File: src/rtl/rv32_multicycle_ctrl_if.sv
// rv32_multicycle_ctrl_if: memory handshake and datapath strobes of the multi-cycle control sequencer.
interface rv32_multicycle_ctrl_if;
    logic        imem_req;
    logic [31:0] imem_addr;
    logic        imem_ready;
    logic [31:0] imem_rdata;
    logic [31:0] inst;
    logic [31:0] pc;
    logic        branch_taken;
    logic [31:0] pc_target;
    logic        rf_we;
    logic        dmem_req;
    logic        dmem_we;
    logic        dmem_ready;
    logic        halted;
    logic [1:0]  err_code;

    // Sequencer side
    modport master (
        output imem_req, imem_addr, inst, pc, rf_we, dmem_req, dmem_we, halted, err_code,
        input  imem_ready, imem_rdata, branch_taken, pc_target, dmem_ready
    );

    // Memory / datapath side
    modport slave (
        input  imem_req, imem_addr, inst, pc, rf_we, dmem_req, dmem_we, halted, err_code,
        output imem_ready, imem_rdata, branch_taken, pc_target, dmem_ready
    );
endinterface

File: src/rtl/rv32_multicycle_ctrl.sv
// rv32_multicycle_ctrl: RV32I multi-cycle sequencer (FETCH/WAIT_I/DECODE/EXEC/MEM/WB/HALT).
// Optional macro RV32_CTRL_PERF_EN adds cycle_cnt / retire_cnt performance counters.
module rv32_multicycle_ctrl #(
    parameter logic [31:0] RESET_PC = 32'h0000_0000,
    parameter int unsigned TIMEOUT  = 255
) (
    input  logic clk,
    input  logic rst_n,
`ifdef RV32_CTRL_PERF_EN
    output logic [31:0] cycle_cnt,
    output logic [31:0] retire_cnt,
`endif
    rv32_multicycle_ctrl_if.master bus
);

    localparam int unsigned XLEN  = 32;
    localparam int unsigned TMO_W = 8;
    localparam int unsigned OP_W  = 7;

    localparam logic [XLEN-1:0]  NOP_INST = 32'h0000_0013;
    localparam logic [TMO_W-1:0] TMO_LAST = TMO_W'(TIMEOUT - 1);

    localparam logic [OP_W-1:0] OP_R      = 7'b0110011;
    localparam logic [OP_W-1:0] OP_IMM    = 7'b0010011;
    localparam logic [OP_W-1:0] OP_LOAD   = 7'b0000011;
    localparam logic [OP_W-1:0] OP_STORE  = 7'b0100011;
    localparam logic [OP_W-1:0] OP_BRANCH = 7'b1100011;
    localparam logic [OP_W-1:0] OP_JAL    = 7'b1101111;
    localparam logic [OP_W-1:0] OP_JALR   = 7'b1100111;
    localparam logic [OP_W-1:0] OP_LUI    = 7'b0110111;
    localparam logic [OP_W-1:0] OP_AUIPC  = 7'b0010111;
    localparam logic [OP_W-1:0] OP_SYSTEM = 7'b1110011;

    typedef enum logic [2:0] {
        S_FETCH,
        S_WAIT_I,
        S_DECODE,
        S_EXEC,
        S_MEM,
        S_WB,
        S_HALT
    } state_t;

    state_t           state_q, state_d;
    logic [XLEN-1:0]  pc_q, pc_d;
    logic [XLEN-1:0]  inst_q, inst_d;
    logic [XLEN-1:0]  tgt_q, tgt_d;
    logic             br_taken_q, br_taken_d;
    logic [TMO_W-1:0] tmo_q, tmo_d;
    logic [1:0]       err_q, err_d;

    logic imem_req_q, imem_req_d;
    logic dmem_req_q, dmem_req_d;
    logic dmem_we_q, dmem_we_d;
    logic rf_we_q, rf_we_d;
    logic halted_q, halted_d;

    logic [OP_W-1:0] opcode;
    logic            op_legal;
    logic            is_load, is_store, is_branch, is_jump, is_system;
    logic            redirect;

    assign opcode    = inst_q[OP_W-1:0];
    assign is_load   = (opcode == OP_LOAD);
    assign is_store  = (opcode == OP_STORE);
    assign is_branch = (opcode == OP_BRANCH);
    assign is_jump   = (opcode == OP_JAL) || (opcode == OP_JALR);
    assign is_system = (opcode == OP_SYSTEM);
    assign redirect  = is_jump || (is_branch && br_taken_q);

    // Opcode legality for the held instruction
    always_comb begin
        op_legal = 1'b0;
        case (opcode)
            OP_R, OP_IMM, OP_LOAD, OP_STORE, OP_BRANCH,
            OP_JAL, OP_JALR, OP_LUI, OP_AUIPC, OP_SYSTEM: op_legal = 1'b1;
            default:                                       op_legal = 1'b0;
        endcase
    end

    // Next-state, datapath-register and strobe computation
    always_comb begin
        state_d    = state_q;
        pc_d       = pc_q;
        inst_d     = inst_q;
        tgt_d      = tgt_q;
        br_taken_d = br_taken_q;
        tmo_d      = tmo_q;
        err_d      = err_q;

        case (state_q)
            S_FETCH: begin
                state_d = S_WAIT_I;
                tmo_d   = '0;
            end
            S_WAIT_I: begin
                if (bus.imem_ready) begin
                    inst_d  = bus.imem_rdata;
                    state_d = S_DECODE;
                end else if (tmo_q == TMO_LAST) begin
                    state_d = S_HALT;
                    err_d   = 2'b10;
                end else begin
                    tmo_d = tmo_q + TMO_W'(1);
                end
            end
            S_DECODE: begin
                if (!op_legal) begin
                    state_d = S_HALT;
                    err_d   = 2'b01;
                end else if (is_system) begin
                    state_d = S_HALT;
                    err_d   = 2'b11;
                end else begin
                    state_d = S_EXEC;
                end
            end
            S_EXEC: begin
                br_taken_d = bus.branch_taken;
                tgt_d      = bus.pc_target;
                if (is_load || is_store) begin
                    state_d = S_MEM;
                    tmo_d   = '0;
                end else begin
                    state_d = S_WB;
                end
            end
            S_MEM: begin
                if (bus.dmem_ready) begin
                    state_d = S_WB;
                end else if (tmo_q == TMO_LAST) begin
                    state_d = S_HALT;
                    err_d   = 2'b10;
                end else begin
                    tmo_d = tmo_q + TMO_W'(1);
                end
            end
            S_WB: begin
                // Targets are forced word-aligned
                pc_d    = redirect ? (tgt_q & ~XLEN'(3)) : (pc_q + XLEN'(4));
                state_d = S_FETCH;
            end
            S_HALT: begin
                state_d = S_HALT;
            end
            default: begin
                state_d = S_HALT;
            end
        endcase

        imem_req_d = (state_d == S_FETCH) || (state_d == S_WAIT_I);
        dmem_req_d = (state_d == S_MEM);
        dmem_we_d  = (state_d == S_MEM) && is_store;
        rf_we_d    = (state_d == S_WB) && !is_store && !is_branch && (inst_q[11:7] != 5'd0);
        halted_d   = (state_d == S_HALT);
    end

    // State, datapath registers and registered strobes
    always_ff @(posedge clk or negedge rst_n) begin
        if (!rst_n) begin
            state_q    <= S_FETCH;
            pc_q       <= RESET_PC;
            inst_q     <= NOP_INST;
            tgt_q      <= '0;
            br_taken_q <= 1'b0;
            tmo_q      <= '0;
            err_q      <= 2'b00;
            imem_req_q <= 1'b0;
            dmem_req_q <= 1'b0;
            dmem_we_q  <= 1'b0;
            rf_we_q    <= 1'b0;
            halted_q   <= 1'b0;
        end else begin
            state_q    <= state_d;
            pc_q       <= pc_d;
            inst_q     <= inst_d;
            tgt_q      <= tgt_d;
            br_taken_q <= br_taken_d;
            tmo_q      <= tmo_d;
            err_q      <= err_d;
            imem_req_q <= imem_req_d;
            dmem_req_q <= dmem_req_d;
            dmem_we_q  <= dmem_we_d;
            rf_we_q    <= rf_we_d;
            halted_q   <= halted_d;
        end
    end

    assign bus.imem_req  = imem_req_q;
    assign bus.imem_addr = pc_q;
    assign bus.inst      = inst_q;
    assign bus.pc        = pc_q;
    assign bus.rf_we     = rf_we_q;
    assign bus.dmem_req  = dmem_req_q;
    assign bus.dmem_we   = dmem_we_q;
    assign bus.halted    = halted_q;
    assign bus.err_code  = err_q;

`ifdef RV32_CTRL_PERF_EN
    // Active-cycle and retired-instruction counters
    always_ff @(posedge clk or negedge rst_n) begin
        if (!rst_n) begin
            cycle_cnt  <= '0;
            retire_cnt <= '0;
        end else begin
            if (state_q != S_HALT) cycle_cnt <= cycle_cnt + XLEN'(1);
            if (state_q == S_WB)   retire_cnt <= retire_cnt + XLEN'(1);
        end
    end
`endif

endmodule
File: src/flat_wrapper.sv
// flat-port wrapper written by rule: the top's interface ports become plain ports
module rv32_multicycle_ctrl_flat 
#(
    parameter logic [31:0] RESET_PC = 32'h0000_0000,
    parameter int unsigned TIMEOUT  = 255
)
  (clk, rst_n, bus_imem_req, bus_imem_addr, bus_inst, bus_pc, bus_rf_we, bus_dmem_req, bus_dmem_we, bus_halted, bus_err_code, bus_imem_ready, bus_imem_rdata, bus_branch_taken, bus_pc_target, bus_dmem_ready);
  rv32_multicycle_ctrl_if bus_i ();
  input  logic clk;
  input  logic rst_n;
  output wire logic [$bits(bus_i.imem_req)-1:0] bus_imem_req;
  output wire logic [$bits(bus_i.imem_addr)-1:0] bus_imem_addr;
  output wire logic [$bits(bus_i.inst)-1:0] bus_inst;
  output wire logic [$bits(bus_i.pc)-1:0] bus_pc;
  output wire logic [$bits(bus_i.rf_we)-1:0] bus_rf_we;
  output wire logic [$bits(bus_i.dmem_req)-1:0] bus_dmem_req;
  output wire logic [$bits(bus_i.dmem_we)-1:0] bus_dmem_we;
  output wire logic [$bits(bus_i.halted)-1:0] bus_halted;
  output wire logic [$bits(bus_i.err_code)-1:0] bus_err_code;
  input wire logic [$bits(bus_i.imem_ready)-1:0] bus_imem_ready;
  input wire logic [$bits(bus_i.imem_rdata)-1:0] bus_imem_rdata;
  input wire logic [$bits(bus_i.branch_taken)-1:0] bus_branch_taken;
  input wire logic [$bits(bus_i.pc_target)-1:0] bus_pc_target;
  input wire logic [$bits(bus_i.dmem_ready)-1:0] bus_dmem_ready;
  assign bus_imem_req = bus_i.imem_req;
  assign bus_imem_addr = bus_i.imem_addr;
  assign bus_inst = bus_i.inst;
  assign bus_pc = bus_i.pc;
  assign bus_rf_we = bus_i.rf_we;
  assign bus_dmem_req = bus_i.dmem_req;
  assign bus_dmem_we = bus_i.dmem_we;
  assign bus_halted = bus_i.halted;
  assign bus_err_code = bus_i.err_code;
  assign bus_i.imem_ready = bus_imem_ready;
  assign bus_i.imem_rdata = bus_imem_rdata;
  assign bus_i.branch_taken = bus_branch_taken;
  assign bus_i.pc_target = bus_pc_target;
  assign bus_i.dmem_ready = bus_dmem_ready;
  rv32_multicycle_ctrl #(.RESET_PC(RESET_PC), .TIMEOUT(TIMEOUT)) u_core (.clk(clk), .rst_n(rst_n), .bus(bus_i));
endmodule
File: config.mk
export PLATFORM = asap7
export DESIGN_NAME = rv32_multicycle_ctrl_flat
export DESIGN_NICKNAME = d
export VERILOG_FILES = /design/src/rtl/rv32_multicycle_ctrl_if.sv /design/src/rtl/rv32_multicycle_ctrl.sv /design/src/flat_wrapper.sv
export SDC_FILE = /design/constraint.sdc
export NUM_CORES = 1
export LEC_CHECK = 0
export BUFFER_PORTS_ARGS = -buffer_cell BUFx2_ASAP7_75t_R
export CAP_MARGIN = 40
export CORE_MARGIN = 3
export CORE_UTILIZATION = 50
export CORNER = BC
export CTS_BUF_LIST = BUFx4_ASAP7_75t_R BUFx8_ASAP7_75t_R
export DETAILED_ROUTE_END_ITERATION = 8
export PLACE_DENSITY = 0.9
export SLEW_MARGIN = 25
export SYNTH_ARGS = -nofsm -noshare
export SYNTH_HDL_FRONTEND = slang
export SYNTH_SLANG_ARGS = --single-unit
File: constraint.sdc
# times in ps, capacitances in fF
create_clock -name clk -period 250 [get_ports clk]
set_input_delay 37.5 -clock clk [delete_from_list [all_inputs] [get_ports clk]]
set_output_delay 37.5 -clock clk [all_outputs]
set_load 2 [all_outputs]
File: asap7_excerpts/config.mk
# Excerpt of asap7/config.mk
# A value set with ?= is a default, which the design's own settings replace.
export DONT_USE_CELLS          = *x1p*_ASAP7* *xp*_ASAP7*
export DONT_USE_CELLS          += SDF* ICG*
export IO_PLACER_H             ?= M4
export IO_PLACER_V             ?= M5
export MIN_ROUTING_LAYER       ?= M2
export MIN_CLK_ROUTING_LAYER   ?= M4
export MAX_ROUTING_LAYER       ?= M7
File: asap7_excerpts/tech.lef
# Excerpt of asap7/lef/asap7_tech_1x_201209.lef
LAYER M1
  TYPE ROUTING ;
  DIRECTION VERTICAL ;
  PITCH 0.036 ;
  WIDTH 0.018 ;
END M1
LAYER M2
  TYPE ROUTING ;
  DIRECTION HORIZONTAL ;
  WIDTH 0.018 ;
  PITCH 0.045 0.036 ;
END M2
LAYER M3
  TYPE ROUTING ;
  DIRECTION VERTICAL ;
  PITCH 0.036 ;
  WIDTH 0.018 ;
END M3
LAYER M4
  TYPE ROUTING ;
  DIRECTION HORIZONTAL ;
  PITCH 0.048 ;
  WIDTH 0.024 ;
END M4
LAYER M5
  TYPE ROUTING ;
  DIRECTION VERTICAL ;
  PITCH 0.048 ;
  WIDTH 0.024 ;
END M5
LAYER M6
  TYPE ROUTING ;
  DIRECTION HORIZONTAL ;
  PITCH 0.064 ;
  WIDTH 0.032 ;
END M6
LAYER M7
  TYPE ROUTING ;
  DIRECTION VERTICAL ;
  PITCH 0.064 ;
  WIDTH 0.032 ;
  TYPE ROUTING ;
  DIRECTION VERTICAL ;
END M7
# Excerpt of asap7/lef/asap7sc7p5t_28_R_1x_220121a.lef
SITE asap7sc7p5t
  CLASS CORE ;
  SIZE 0.054 BY 0.270 ;
END asap7sc7p5t
File: asap7_excerpts/setRC.tcl
# Excerpt of asap7/setRC.tcl
# Resistance in kohm and capacitance in fF, per um of wire. Final timing uses extracted values instead.
set_layer_rc -layer M2 -resistance 4.62311E-02 -capacitance 1.84542E-01
set_layer_rc -layer M3 -resistance 3.63251E-02 -capacitance 1.53955E-01
set_layer_rc -layer M4 -resistance 2.03083E-02 -capacitance 1.89434E-01
set_layer_rc -layer M5 -resistance 1.93005E-02 -capacitance 1.71593E-01
set_layer_rc -layer M6 -resistance 1.18619E-02 -capacitance 1.76146E-01
set_layer_rc -layer M7 -resistance 1.25311E-02 -capacitance 1.47030E-01
set_wire_rc -signal -resistance 3.23151E-02 -capacitance 1.73323E-01
set_wire_rc -clock -resistance 5.13971E-02 -capacitance 1.44549E-01
File: asap7_excerpts/cells.lib
/* Excerpt of the cell library that the flow read, with its values unchanged. Cells: for some kinds
   of gate, the type with the most instances after synthesis of the first run. It also covers part
   of the worst setup path after layout of the first run. Some of that path's arcs have their delay
   table, with only the index points near the path's slews and loads. Further tables are examples,
   with their first few index points only. All files have the units and conditions of the first.
   Other cells, attributes and tables are omitted. */
/* asap7/lib/NLDM/asap7sc7p5t_AO_RVT_FF_nldm_211120.lib.gz */
library (asap7sc7p5t_AO_RVT_FF_nldm_211120) {
  delay_model : table_lookup;
  capacitive_load_unit (1,ff);
  leakage_power_unit : "1pW";
  time_unit : "1ps";
  voltage_unit : "1V";
  nom_temperature : 0;
  nom_voltage : 0.77;
  operating_conditions (PVT_0P77V_0C) {
    process : 1;
    temperature : 0;
    voltage : 0.77;
  }
  lu_table_template (delay_template_7x7_x1) {
    variable_1 : input_net_transition;
    variable_2 : total_output_net_capacitance;
  }
  cell (AO21x1_ASAP7_75t_R) {
    area : 0.08748;
    leakage_power () {
      value : 82.0151;
    }
    pin (Y) {
      direction : output;
      function : "(A1 * A2) + (B)";
      max_capacitance : 46.08;
    }
    pin (A1) {
      direction : input;
      capacitance : 0.620008;
    }
    pin (A2) {
      direction : input;
      capacitance : 0.634173;
    }
    pin (B) {
      direction : input;
      capacitance : 0.634463;
    }
  }
  cell (AO21x2_ASAP7_75t_R) {
    area : 0.10206;
    pin (Y) {
      direction : output;
      function : "(A1 * A2) + (B)";
      max_capacitance : 92.16;
      timing () {
        related_pin : "A2";
        timing_sense : positive_unate;
        timing_type : combinational;
        cell_rise (delay_template_7x7_x1) {
          index_1 ("5, 10, 20");
          index_2 ("1.44, 2.88");
          values ( \
            "15.0702, 17.6039", \
            "16.5757, 19.0694", \
            "19.1779, 21.6981" \
          );
        }
      }
    }
    pin (A1) {
      direction : input;
      capacitance : 0.619635;
    }
    pin (A2) {
      direction : input;
      capacitance : 0.635558;
    }
    pin (B) {
      direction : input;
      capacitance : 0.635811;
    }
  }
}
/* asap7/lib/NLDM/asap7sc7p5t_INVBUF_RVT_FF_nldm_220122.lib.gz */
library (asap7sc7p5t_INVBUF_RVT_FF_nldm_211120) {
  lu_table_template (delay_template_7x7_x1) {
    variable_1 : input_net_transition;
    variable_2 : total_output_net_capacitance;
  }
  cell (BUFx6f_ASAP7_75t_R) {
    area : 0.1458;
    pin (Y) {
      direction : output;
      function : "A";
      max_capacitance : 184.32;
      timing () {
        related_pin : "A";
        timing_sense : positive_unate;
        timing_type : combinational;
        cell_fall (delay_template_7x7_x1) {
          index_1 ("10, 20");
          index_2 ("5.76, 11.52");
          values ( \
            "14.9841, 17.745", \
            "18.0847, 20.795" \
          );
        }
      }
    }
    pin (A) {
      direction : input;
      capacitance : 1.33316;
    }
  }
  cell (INVx1_ASAP7_75t_R) {
    area : 0.04374;
    leakage_power () {
      value : 32.6162;
    }
    pin (Y) {
      direction : output;
      function : "!A";
      max_capacitance : 46.08;
    }
    pin (A) {
      direction : input;
      capacitance : 0.683716;
    }
  }
}
/* asap7/lib/NLDM/asap7sc7p5t_SIMPLE_RVT_FF_nldm_211120.lib.gz */
library (asap7sc7p5t_SIMPLE_RVT_FF_nldm_250407) {
  lu_table_template (delay_template_7x7) {
    variable_1 : input_net_transition;
    variable_2 : total_output_net_capacitance;
  }
  cell (NOR2x1_ASAP7_75t_R) {
    area : 0.08748;
    pin (Y) {
      direction : output;
      function : "(!A * !B)";
      max_capacitance : 46.08;
      timing () {
        related_pin : "B";
        timing_sense : negative_unate;
        timing_type : combinational;
        cell_rise (delay_template_7x7) {
          index_1 ("10, 20, 40");
          index_2 ("1.44, 2.88");
          values ( \
            "9.4301, 13.2457", \
            "11.9025, 16.3684", \
            "15.1058, 20.9371" \
          );
        }
      }
    }
    pin (A) {
      direction : input;
      capacitance : 1.08944;
    }
    pin (B) {
      direction : input;
      capacitance : 1.10419;
    }
  }
  cell (OR4x1_ASAP7_75t_R) {
    area : 0.10206;
    pin (Y) {
      direction : output;
      function : "(A) + (B) + (C) + (D)";
      max_capacitance : 46.08;
      timing () {
        related_pin : "A";
        timing_sense : positive_unate;
        timing_type : combinational;
        cell_fall (delay_template_7x7) {
          index_1 ("20, 40");
          index_2 ("0.72, 1.44, 2.88");
          values ( \
            "25.4538, 28.3186, 33.0125", \
            "30.3312, 33.297, 38.0753" \
          );
        }
      }
      timing () {
        related_pin : "D";
        timing_sense : positive_unate;
        timing_type : combinational;
        cell_fall (delay_template_7x7) {
          index_1 ("20, 40");
          index_2 ("1.44, 2.88");
          values ( \
            "30.6621, 35.3639", \
            "33.0999, 37.8695" \
          );
        }
      }
    }
    pin (A) {
      direction : input;
      capacitance : 0.65693;
    }
    pin (B) {
      direction : input;
      capacitance : 0.613645;
    }
    pin (C) {
      direction : input;
      capacitance : 0.612334;
    }
    pin (D) {
      direction : input;
      capacitance : 0.630443;
    }
  }
}
/* asap7/lib/NLDM/asap7sc7p5t_SEQ_RVT_FF_nldm_220123.lib */
library (asap7sc7p5t_SEQ_RVT_FF_nldm_220123) {
  lu_table_template (delay_template_7x7) {
    variable_1 : input_net_transition;
    variable_2 : total_output_net_capacitance;
  }
  power_lut_template (passive_power_template_7x1) {
    variable_1 : input_transition_time;
  }
  cell (DFFASRHQNx1_ASAP7_75t_R) {
    area : 0.37908;
    leakage_power () {
      value : 190.671;
    }
    pin (QN) {
      direction : output;
      function : "IQN";
      max_capacitance : 46.08;
      timing () {
        related_pin : "CLK";
        timing_sense : non_unate;
        timing_type : rising_edge;
        cell_fall (delay_template_7x7) {
          index_1 ("20, 40");
          index_2 ("1.44, 2.88, 5.76");
          values ( \
            "44.7739, 51.0991, 60.73", \
            "48.9207, 55.2367, 64.8754" \
          );
        }
      }
    }
    pin (CLK) {
      direction : input;
      capacitance : 0.503152;
      internal_power () {
        when : "(!D * !RESETN * !SETN * !QN)";
        rise_power (passive_power_template_7x1) {
          index_1 ("5, 10");
          values ( \
            "0.3345, 0.32966" \
          );
        }
      }
    }
    pin (D) {
      direction : input;
      capacitance : 0.623429;
    }
    pin (RESETN) {
      direction : input;
      capacitance : 0.802909;
    }
    pin (SETN) {
      direction : input;
      capacitance : 1.16446;
    }
    ff (IQN,IQNN) {
      clear : "!SETN";
      clocked_on : "CLK";
      next_state : "!D";
      preset : "!RESETN";
    }
  }
}
# == Cells and area after synthesis of the first run, for the excerpt's cell types ==
# synth_cells_by_type
cell_type,n,total_area_um2
DFFASRHQNx1,111,42.078
AO21x1,105,9.185
INVx1,94,4.112
NOR2x1,76,6.648
OR4x1,15,1.531
BUFx6f,2,0.292
AO21x2,1,0.102
other types (31),231,22.978
all cells,635,86.926

# == Slew, load and delay along the final worst setup path of the first run ==
# With extracted wires. A load is pins plus wire; the timer also models wire resistance, so a delay can differ from the table's value at that load.
# layout_path_start
kind,register to register
launch_clk_at_ps,50.3
# layout_arcs
cell_type,pins,edges,wire_delay_in_ps,in_slew_ps,fanout,output_load_fF,cell_delay_ps,t_out_ps
DFFASRHQNx1,CLK -> QN,rise -> fall,0.0,22.9,4,3.01,52.1,102.4
OR4x1,A -> Y,fall -> fall,0.1,27.8,3,2.86,34.7,137.2
OR4x1,D -> Y,fall -> fall,0.4,21.5,2,2.09,32.9,170.5
BUFx6f,A -> Y,fall -> fall,0.1,17.7,11,8.02,17.8,188.3
OR5x1,D -> Y,fall -> fall,1.9,12.6,3,2.73,40.1,230.3
NOR2x1,B -> Y,fall -> rise,0.2,22.7,3,2.03,14.2,244.6
AO32x1,A3 -> Y,rise -> rise,0.2,23.7,1,0.75,19.5,264.4
AO21x2,A2 -> Y,rise -> rise,0.1,11.6,1,0.88,16.0,280.4
# layout_path_end
t_arrival_ps,280.5
t_required_ps,288.1
setup_slack_ps,7.6

==> impl_results.md, run 1 <==
- Worst-margin pin slew: 88.92 ps
- Gpl congestion: 0.5729
- Max_cap viols: 0
- Data arrival time of the worst path: 281 ps
- CTS tree: done
- Die ar.: 368.1 um2
- Drt drc: 0
- Placed wire-length estimate: 1753 um
- IO Count: 172
- Grt ovf: 0
- Drt wl/cell: 2.189 um
- Layout Nets: 1013
- Fin. max-slew vios: 0
- Largest net degree at the start of global routing: 44
- M2 Use GR: 13.91%
- Synth cell types: 38
- Adder-Cell Fraction of Synth Area: 0%
- Slew margin rel.: 72.21%
- Peak supply drop: 5.092 mV
- Gr usage total: 7.326%
- Syn Area/Cell: 0.1369 um2
- Share of cells above drive strength 1: 33.37%
- Max Fclk: 4125 MHz
- N_diodes: 0
- Vias: 7029
- Warnings, synthesis: 1
- CP Capture Type: flip-flop
- Syn Inst Count: 635
- Non-filler cells, final: 1041
- Compound-cell area share of the yosys netlist: 22.26%
- Internal reg-to-reg setup slack: 8 ps
- CTS Buf Count: 9
- Area delta synth->final: 26.94%
- Cell count after placement: 972
- Asr flop ratio synth: 100.0%
- Pwr per Cell Area: 19670 nW/um2
- Initial core utilization: 52.20%
- Post-synthesis cell area: 86.93 um2
- Min-delay worst type: input port to async pin
- Core region area: 166.5 um2
- Pleak: 54.58 nW
- Root buffer cell: BUFx4
- Site row count: 47
- Tcrit/Tclk final: 96.97%
- R2R Path End: u_core.bus.imem_addr[18]
- Final WL: 2279 um
- Core Util, Final: 66.26%
- Sink Count: 111
- Status: completed
- Post-synthesis sequential area ratio: 48.41%
- Final Hold Vio Count: 0
- Critical path class: flip-flop to flip-flop
- CP Max Fanout: 11
- Clk_skew: 5.030 ps
- CTS H-Tree Depth: 3
- GR M4 Demand/Resource: 4.752%
- Most used routing layer in global routing: M3
- M3 Usage GRT: 14.17%
- Fin area: 110.3 um2
- Vias/cell: 6.752
- Min Tclk post-route: 242.4 ps
- Clock latency at the later pin of the worst-skew pair: 52 ps
- Hold WS: 5.619 ps
- Setup violators final: 0
- Die width: 19.19 um
- Layout fillers: 800
- First drt pass iteration count: 4
- Fin worst setup slack: 7.574 ps
- Xor-xnor portion of the synthesized cell area: 0.1845%
- Largest family of logic cells by synthesized area: compound AO/OA/AOI/OAI gates
- Dpl cell area: 105.0 um2
- CTS Buffer Depth: 2
- Place WS: 7.460 ps
- Initial DRC count: 197
- R2R cell count: 7
- Post-route ant nets: 0
- Vias in the first global route: 6501
- Simple-Gate Fraction of Synth Area: 18.60%
- RSZ-0062 raised after global routing: false
- Reg clk slew, reported paths: 24 ps
- Worst EP required: 288 ps
- Ys flop type: DFFASRHQNx1
- Flops & latches, synth: 111
- Die Y: 19.19 um
- PortBufs: 165
- Final Power: 2.170 mW
- Setup_tns: 0 ps
- First-pass GRT wire length: 3447 um
- Reg2reg start: u_core.bus.imem_addr[5]
- Type of origin of the critical path: flip-flop
==> final cells by class <==
cell class                      instances  area (um2)  area share (%)
Timing Repair Buffer                  251       19.29           17.48
Clock buffer                            9      0.9185          0.8325
Inverter                               94       4.112           3.726
Tap cell                               94       2.741           2.484
Multi-Input combinational cell        362       35.75           32.40
Sequential cell                       111       42.08           38.13
Clock inverter                          5      0.4228          0.3832
Tie cell                              115       5.030           4.559
==> placed cells by master (no fill, tap or decap), types with 6 or more instances in the layout <==
| master | instances |
|---|---|
| BUFx4 | 9 |
| OR3x1 | 24 |
| AO22x1 | 12 |
| DFFASRHQNx1 | 111 |
| AND3x1 | 15 |
| BUFx6f | 9 |
| OR4x1 | 15 |
| OA21x2 | 23 |
| BUFx2 | 219 |
| NOR2x1 | 75 |
| OR5x1 | 6 |
| AOI21x1 | 11 |
| AO21x1 | 105 |
| TIEHIx1 | 111 |
| AND2x2 | 6 |
| OAI21x1 | 12 |
| INVx1 | 94 |
| AOI22x1 | 7 |
| BUFx3 | 23 |
| NAND2x1 | 11 |
==> power breakdown <==
| group | switching, mW | internal (mW) |
|---|---|---|
| sequential | 0.177 | 0.855 |
| clock | 0.224 | 0.0995 |
| combinational | 0.395 | 0.419 |
| total | 0.797 | 1.37 |
==> what timing repair did <==
action,CTS,global route
setup endpoints to repair,0,2
hold buffers,53,1
setup buffers,0,1
hold endpoints to repair,72,1
gates resized for setup,0,1
==> synth_stat cells (all sizes together), types with 2 or more instances <==
cell       number  area, um2
BUF            66      4.972
AO21          106      9.287
AOI21          11      1.283
AND2            6     0.5249
DFFASRHQN     111      42.08
AO22           13      1.720
NAND2          11     0.9623
OA21           23      2.347
OR2             5     0.4374
NAND3           2     0.4520
OAI21          12      1.400
OR5             7     0.8165
AO221           2     0.2916
NOR2           76      6.648
OA22            2     0.2916
OA211           5     0.5832
OR3            25      2.202
AOI22           7      1.021
INV            94      4.112
AND4            3     0.3062
AND5            6     0.8748
OR4            15      1.531
AND3           16      1.414
AO32            5     0.5832
==> per-layer routing <==
| metal | part of all wire (%) | wire length [um] |
|---|---|---|
| M7 | 0 | 0 |
| M6 | 0 | 0 |
| M5 | 7.1 | 161 |
| M4 | 17 | 392 |
| M3 | 47 | 1075 |
| M2 | 29 | 650 |
==> worst max-delay path: stages (launching register included) <==
cell         delay (ps)
DFFASRHQNx1          52
OR4x1                35
OR4x1                33
BUFx6f               18
OR5x1                40
NOR2x1               14
AO32x1               20
AO21x2               16
==> flip-flops by register name, indices dropped and copies added, names as in the netlist <==
register and count:
u_core.bus.err_code 2, u_core.bus.inst 32, u_core.tgt_q 30, u_core.tmo_q 8
u_core.bus.imem_addr 30, u_core.bus.rf_we 1, u_core.bus.dmem_we 1, u_core.br_taken_q 1
u_core.state_q 3, u_core.bus.dmem_req 1, u_core.bus.imem_req 1, u_core.bus.halted 1
==> worst max path at each step <==
| stage | startpoint | to | slack [ps] |
|---|---|---|---|
| finish | u_core.bus.imem_addr[5] | u_core.bus.imem_addr[18] | 8 |
| CTS | u_core.tmo_q[3] | u_core.tmo_q[1] | 4 |
| global route | u_core.bus.imem_addr[5] | u_core.bus.imem_addr[20] | 2 |
| detailed placement | u_core.tmo_q[3] | u_core.tmo_q[1] | 7 |
| global placement | u_core.tmo_q[3] | u_core.tmo_q[1] | 11 |
| floorplan | u_core.bus.imem_addr[11] | u_core.bus.imem_addr[25] | 7 |
==> logic make-up (layout without fill, tap and decap cells) <==
group / count (synthesis) / in the layout
AO/OA/AOI/OAI: 189 / 189
AND/OR/NAND/NOR: 172 / 172
buffers and inverters: 160 / 359
flip-flops: 111 / 111
other: 2 / 115
XOR/XNOR: 1 / 1
Power figures use the tool's default switching activity.
==> run 2, diff against run 1 <==
--- a/config.mk
+++ b/config.mk
@@ -7,7 +7,7 @@
 export LEC_CHECK = 0
 export BUFFER_PORTS_ARGS = -buffer_cell BUFx2_ASAP7_75t_R
 export CAP_MARGIN = 40
-export CORE_MARGIN = 3
+export CORE_MARGIN = 1
 export CORE_UTILIZATION = 50
 export CORNER = BC
 export CTS_BUF_LIST = BUFx4_ASAP7_75t_R BUFx8_ASAP7_75t_R
==> run 2 against run 1 <==
Register-to-register slack got worse by 2 ps. Wire length fell by 13%. Total power grew 1.7%. First-iteration DRC count is 57% higher. Combinational power decreased by 0.9%. Sequential cell count stayed put. Die area shrank 37%. Sequential power hardly changed.
==> impl_results.md, run 2 (synthesis results as in run 1) <==
- Gr usage total: 10.67%
- Sink Count: 111
- Cell count after placement: 975
- Place WS: 10.49 ps
- M4 wire length: 282 um
- Critical path class: flip-flop to flip-flop
- Clock Power Share: 16.7%
- Drt drc: 0
- Setup_tns: 0 ps
- IO Count: 172
- Post-CTS resize count: 0
- Commonest non-fill, non-tap cell in the layout: BUFx2
- Pleak: 54.46 nW
- PortBufs: 165
- Peak supply drop: 4.979 mV
- Die width: 15.19 um
- Vias in the first global route: 6546
- Reg2reg start: u_core.tmo_q[3]
- Data arrival time of the worst path: 284 ps
- Vias: 7061
- CTS Buf Count: 9
- RSZ-0062 raised after global routing: false
- Status: completed
- Max_cap viols: 0
- M3 routed WL: 1018 um
- CTS Buffer Depth: 2
- Fin worst setup slack: 5.619 ps
- Worst-margin pin slew: 85.01 ps
- Fin. max-slew vios: 0
- CP Capture Type: flip-flop
- Max Fclk: 4092 MHz
- Final Hold Vio Count: 0
- CP max-delay cell: DFFASRHQNx1
- Min-delay worst type: input port to flip-flop
- P_sw: 0.8091 mW
- Worst path max stage delay: 54 ps
- Gpl congestion: 0.5838
- R2R Path End: u_core.tmo_q[1]
- Pwr per Cell Area: 19870 nW/um2
- Share of cells above drive strength 1: 33.40%
- First drt pass iteration count: 4
- CP Cell Sequence: OR4x1 > OR5x1 > OA22x2 > NAND3x2 > OR3x1 > OA211x2
- Min Tclk post-route: 244.4 ps
- P_int: 1.398 mW
- Site row count: 48
- Die ar.: 230.6 um2
- Drt wl/cell: 1.907 um
- M2 WL: 610 um
- Largest register FFs: 32
- Type of origin of the critical path: flip-flop
- Clock latency at the later pin of the worst-skew pair: 52 ps
- Initial DRC count: 309
- Die Y: 15.19 um
- Placed wire-length estimate: 1412 um
- Worst EP required: 289 ps
- Core Util, Final: 65.29%
- Core region area: 170.1 um2
- Largest net degree at the start of global routing: 44
- Reg clk slew, reported paths: 24 ps
- Initial core utilization: 51.11%
- Net Sw Frac: 36.67%
- Tcrit/Tclk final: 97.75%
- Internal reg-to-reg setup slack: 6 ps
- Setup crit start: u_core.tmo_q[3]
- Grt ovf: 0
- Seq pwr share: 46.8%
- Vias/cell: 6.757
- Post-route ant nets: 0
- CTS H-Tree Depth: 3
- Clk_skew: 4.525 ps
- Final WL: 1993 um
- Layout Nets: 1013
- Crit path to: u_core.tmo_q[1]
- N_diodes: 0
- Combinational power share: 36.6%
- Root buffer cell: BUFx4
- Slew margin rel.: 73.44%
- CP Max Fanout: 10
- Area delta synth->final: 27.74%
- Commonest non-fill, non-tap cells in the layout: 219 x BUFx2, 111 x DFFASRHQNx1, 111 x TIEHIx1
- R2R cell count: 6
- Setup violators final: 0
- CTS tree: done
- Non-filler cells, final: 1045
- First-pass GRT wire length: 3185 um
run 2: power groups by stage:
stage | logic (mW) | registers (mW) | clock network (mW)
global route | 0.844 | 1.04 | 0.387
finish | 0.807 | 1.03 | 0.367
floorplan | 0.546 | 1.03 | 0
CTS | 0.797 | 1.03 | 0.368
detailed placement | 0.775 | 1.04 | 0
global placement | 0.760 | 1.04 | 0
run 2: cell type report:
cell class,count,area (um2)
repair buffers,251,19.17
flip-flops and latches,111,42.08
clock buffers,10,1.094
inverters,94,4.112
tie cells,115,5.030
well taps,96,2.799
fillers,796,59.02
clock inverters,6,1.021
multi-input cells,362,35.74
run 2: worst min-delay path by stage:
stage,from,to,depth (start not counted)
final,bus_pc_target[27],u_core.tgt_q[27],3
after global routing,bus_pc_target[28],u_core.tgt_q[28],3
after CTS,bus_pc_target[27],u_core.tgt_q[27],3
after detailed placement,u_core.tmo_q[7],u_core.tmo_q[7],1
after global placement,u_core.tmo_q[7],u_core.tmo_q[7],1
after floorplan,rst_n,u_core.bus.inst[0],0
run 2: per-layer routing:
layer	global-route usage (%)	vias to the layer above	part of all wire (%)
M4	4.364	109	14
M7	0	-	0
M1	-	2599	-
M6	0	0	0
M2	22.76	3705	31
M5	3.070	0	4.1
M3	22.00	648	51
run 2: metrics by stage:
step,hold slack (ps),power (mW),instance area [um2]
final,4.744,2.207,111.0
after floorplan,11.71,1.576,91.87
after global placement,40.10,1.804,105.0
after CTS,3.770,2.193,111.0
after global routing,1.996,2.274,111.0
after detailed placement,40.66,1.819,105.0
run 2: timing repair:
| item | in CTS | in global routing |
|---|---|---|
| endpoints found under the hold margin | 67 | 0 |
| hold buffers | 54 | 0 |
| setup buffers | 0 | 0 |
run 2: worst max-delay path: cells and delay by family (launching register included):
| family | cells | cell delay (ps) |
|---|---|---|
| AO/OA/AOI/OAI | 2 | 51 |
| flip-flops | 1 | 54 |
| AND/OR/NAND/NOR | 4 | 125 |
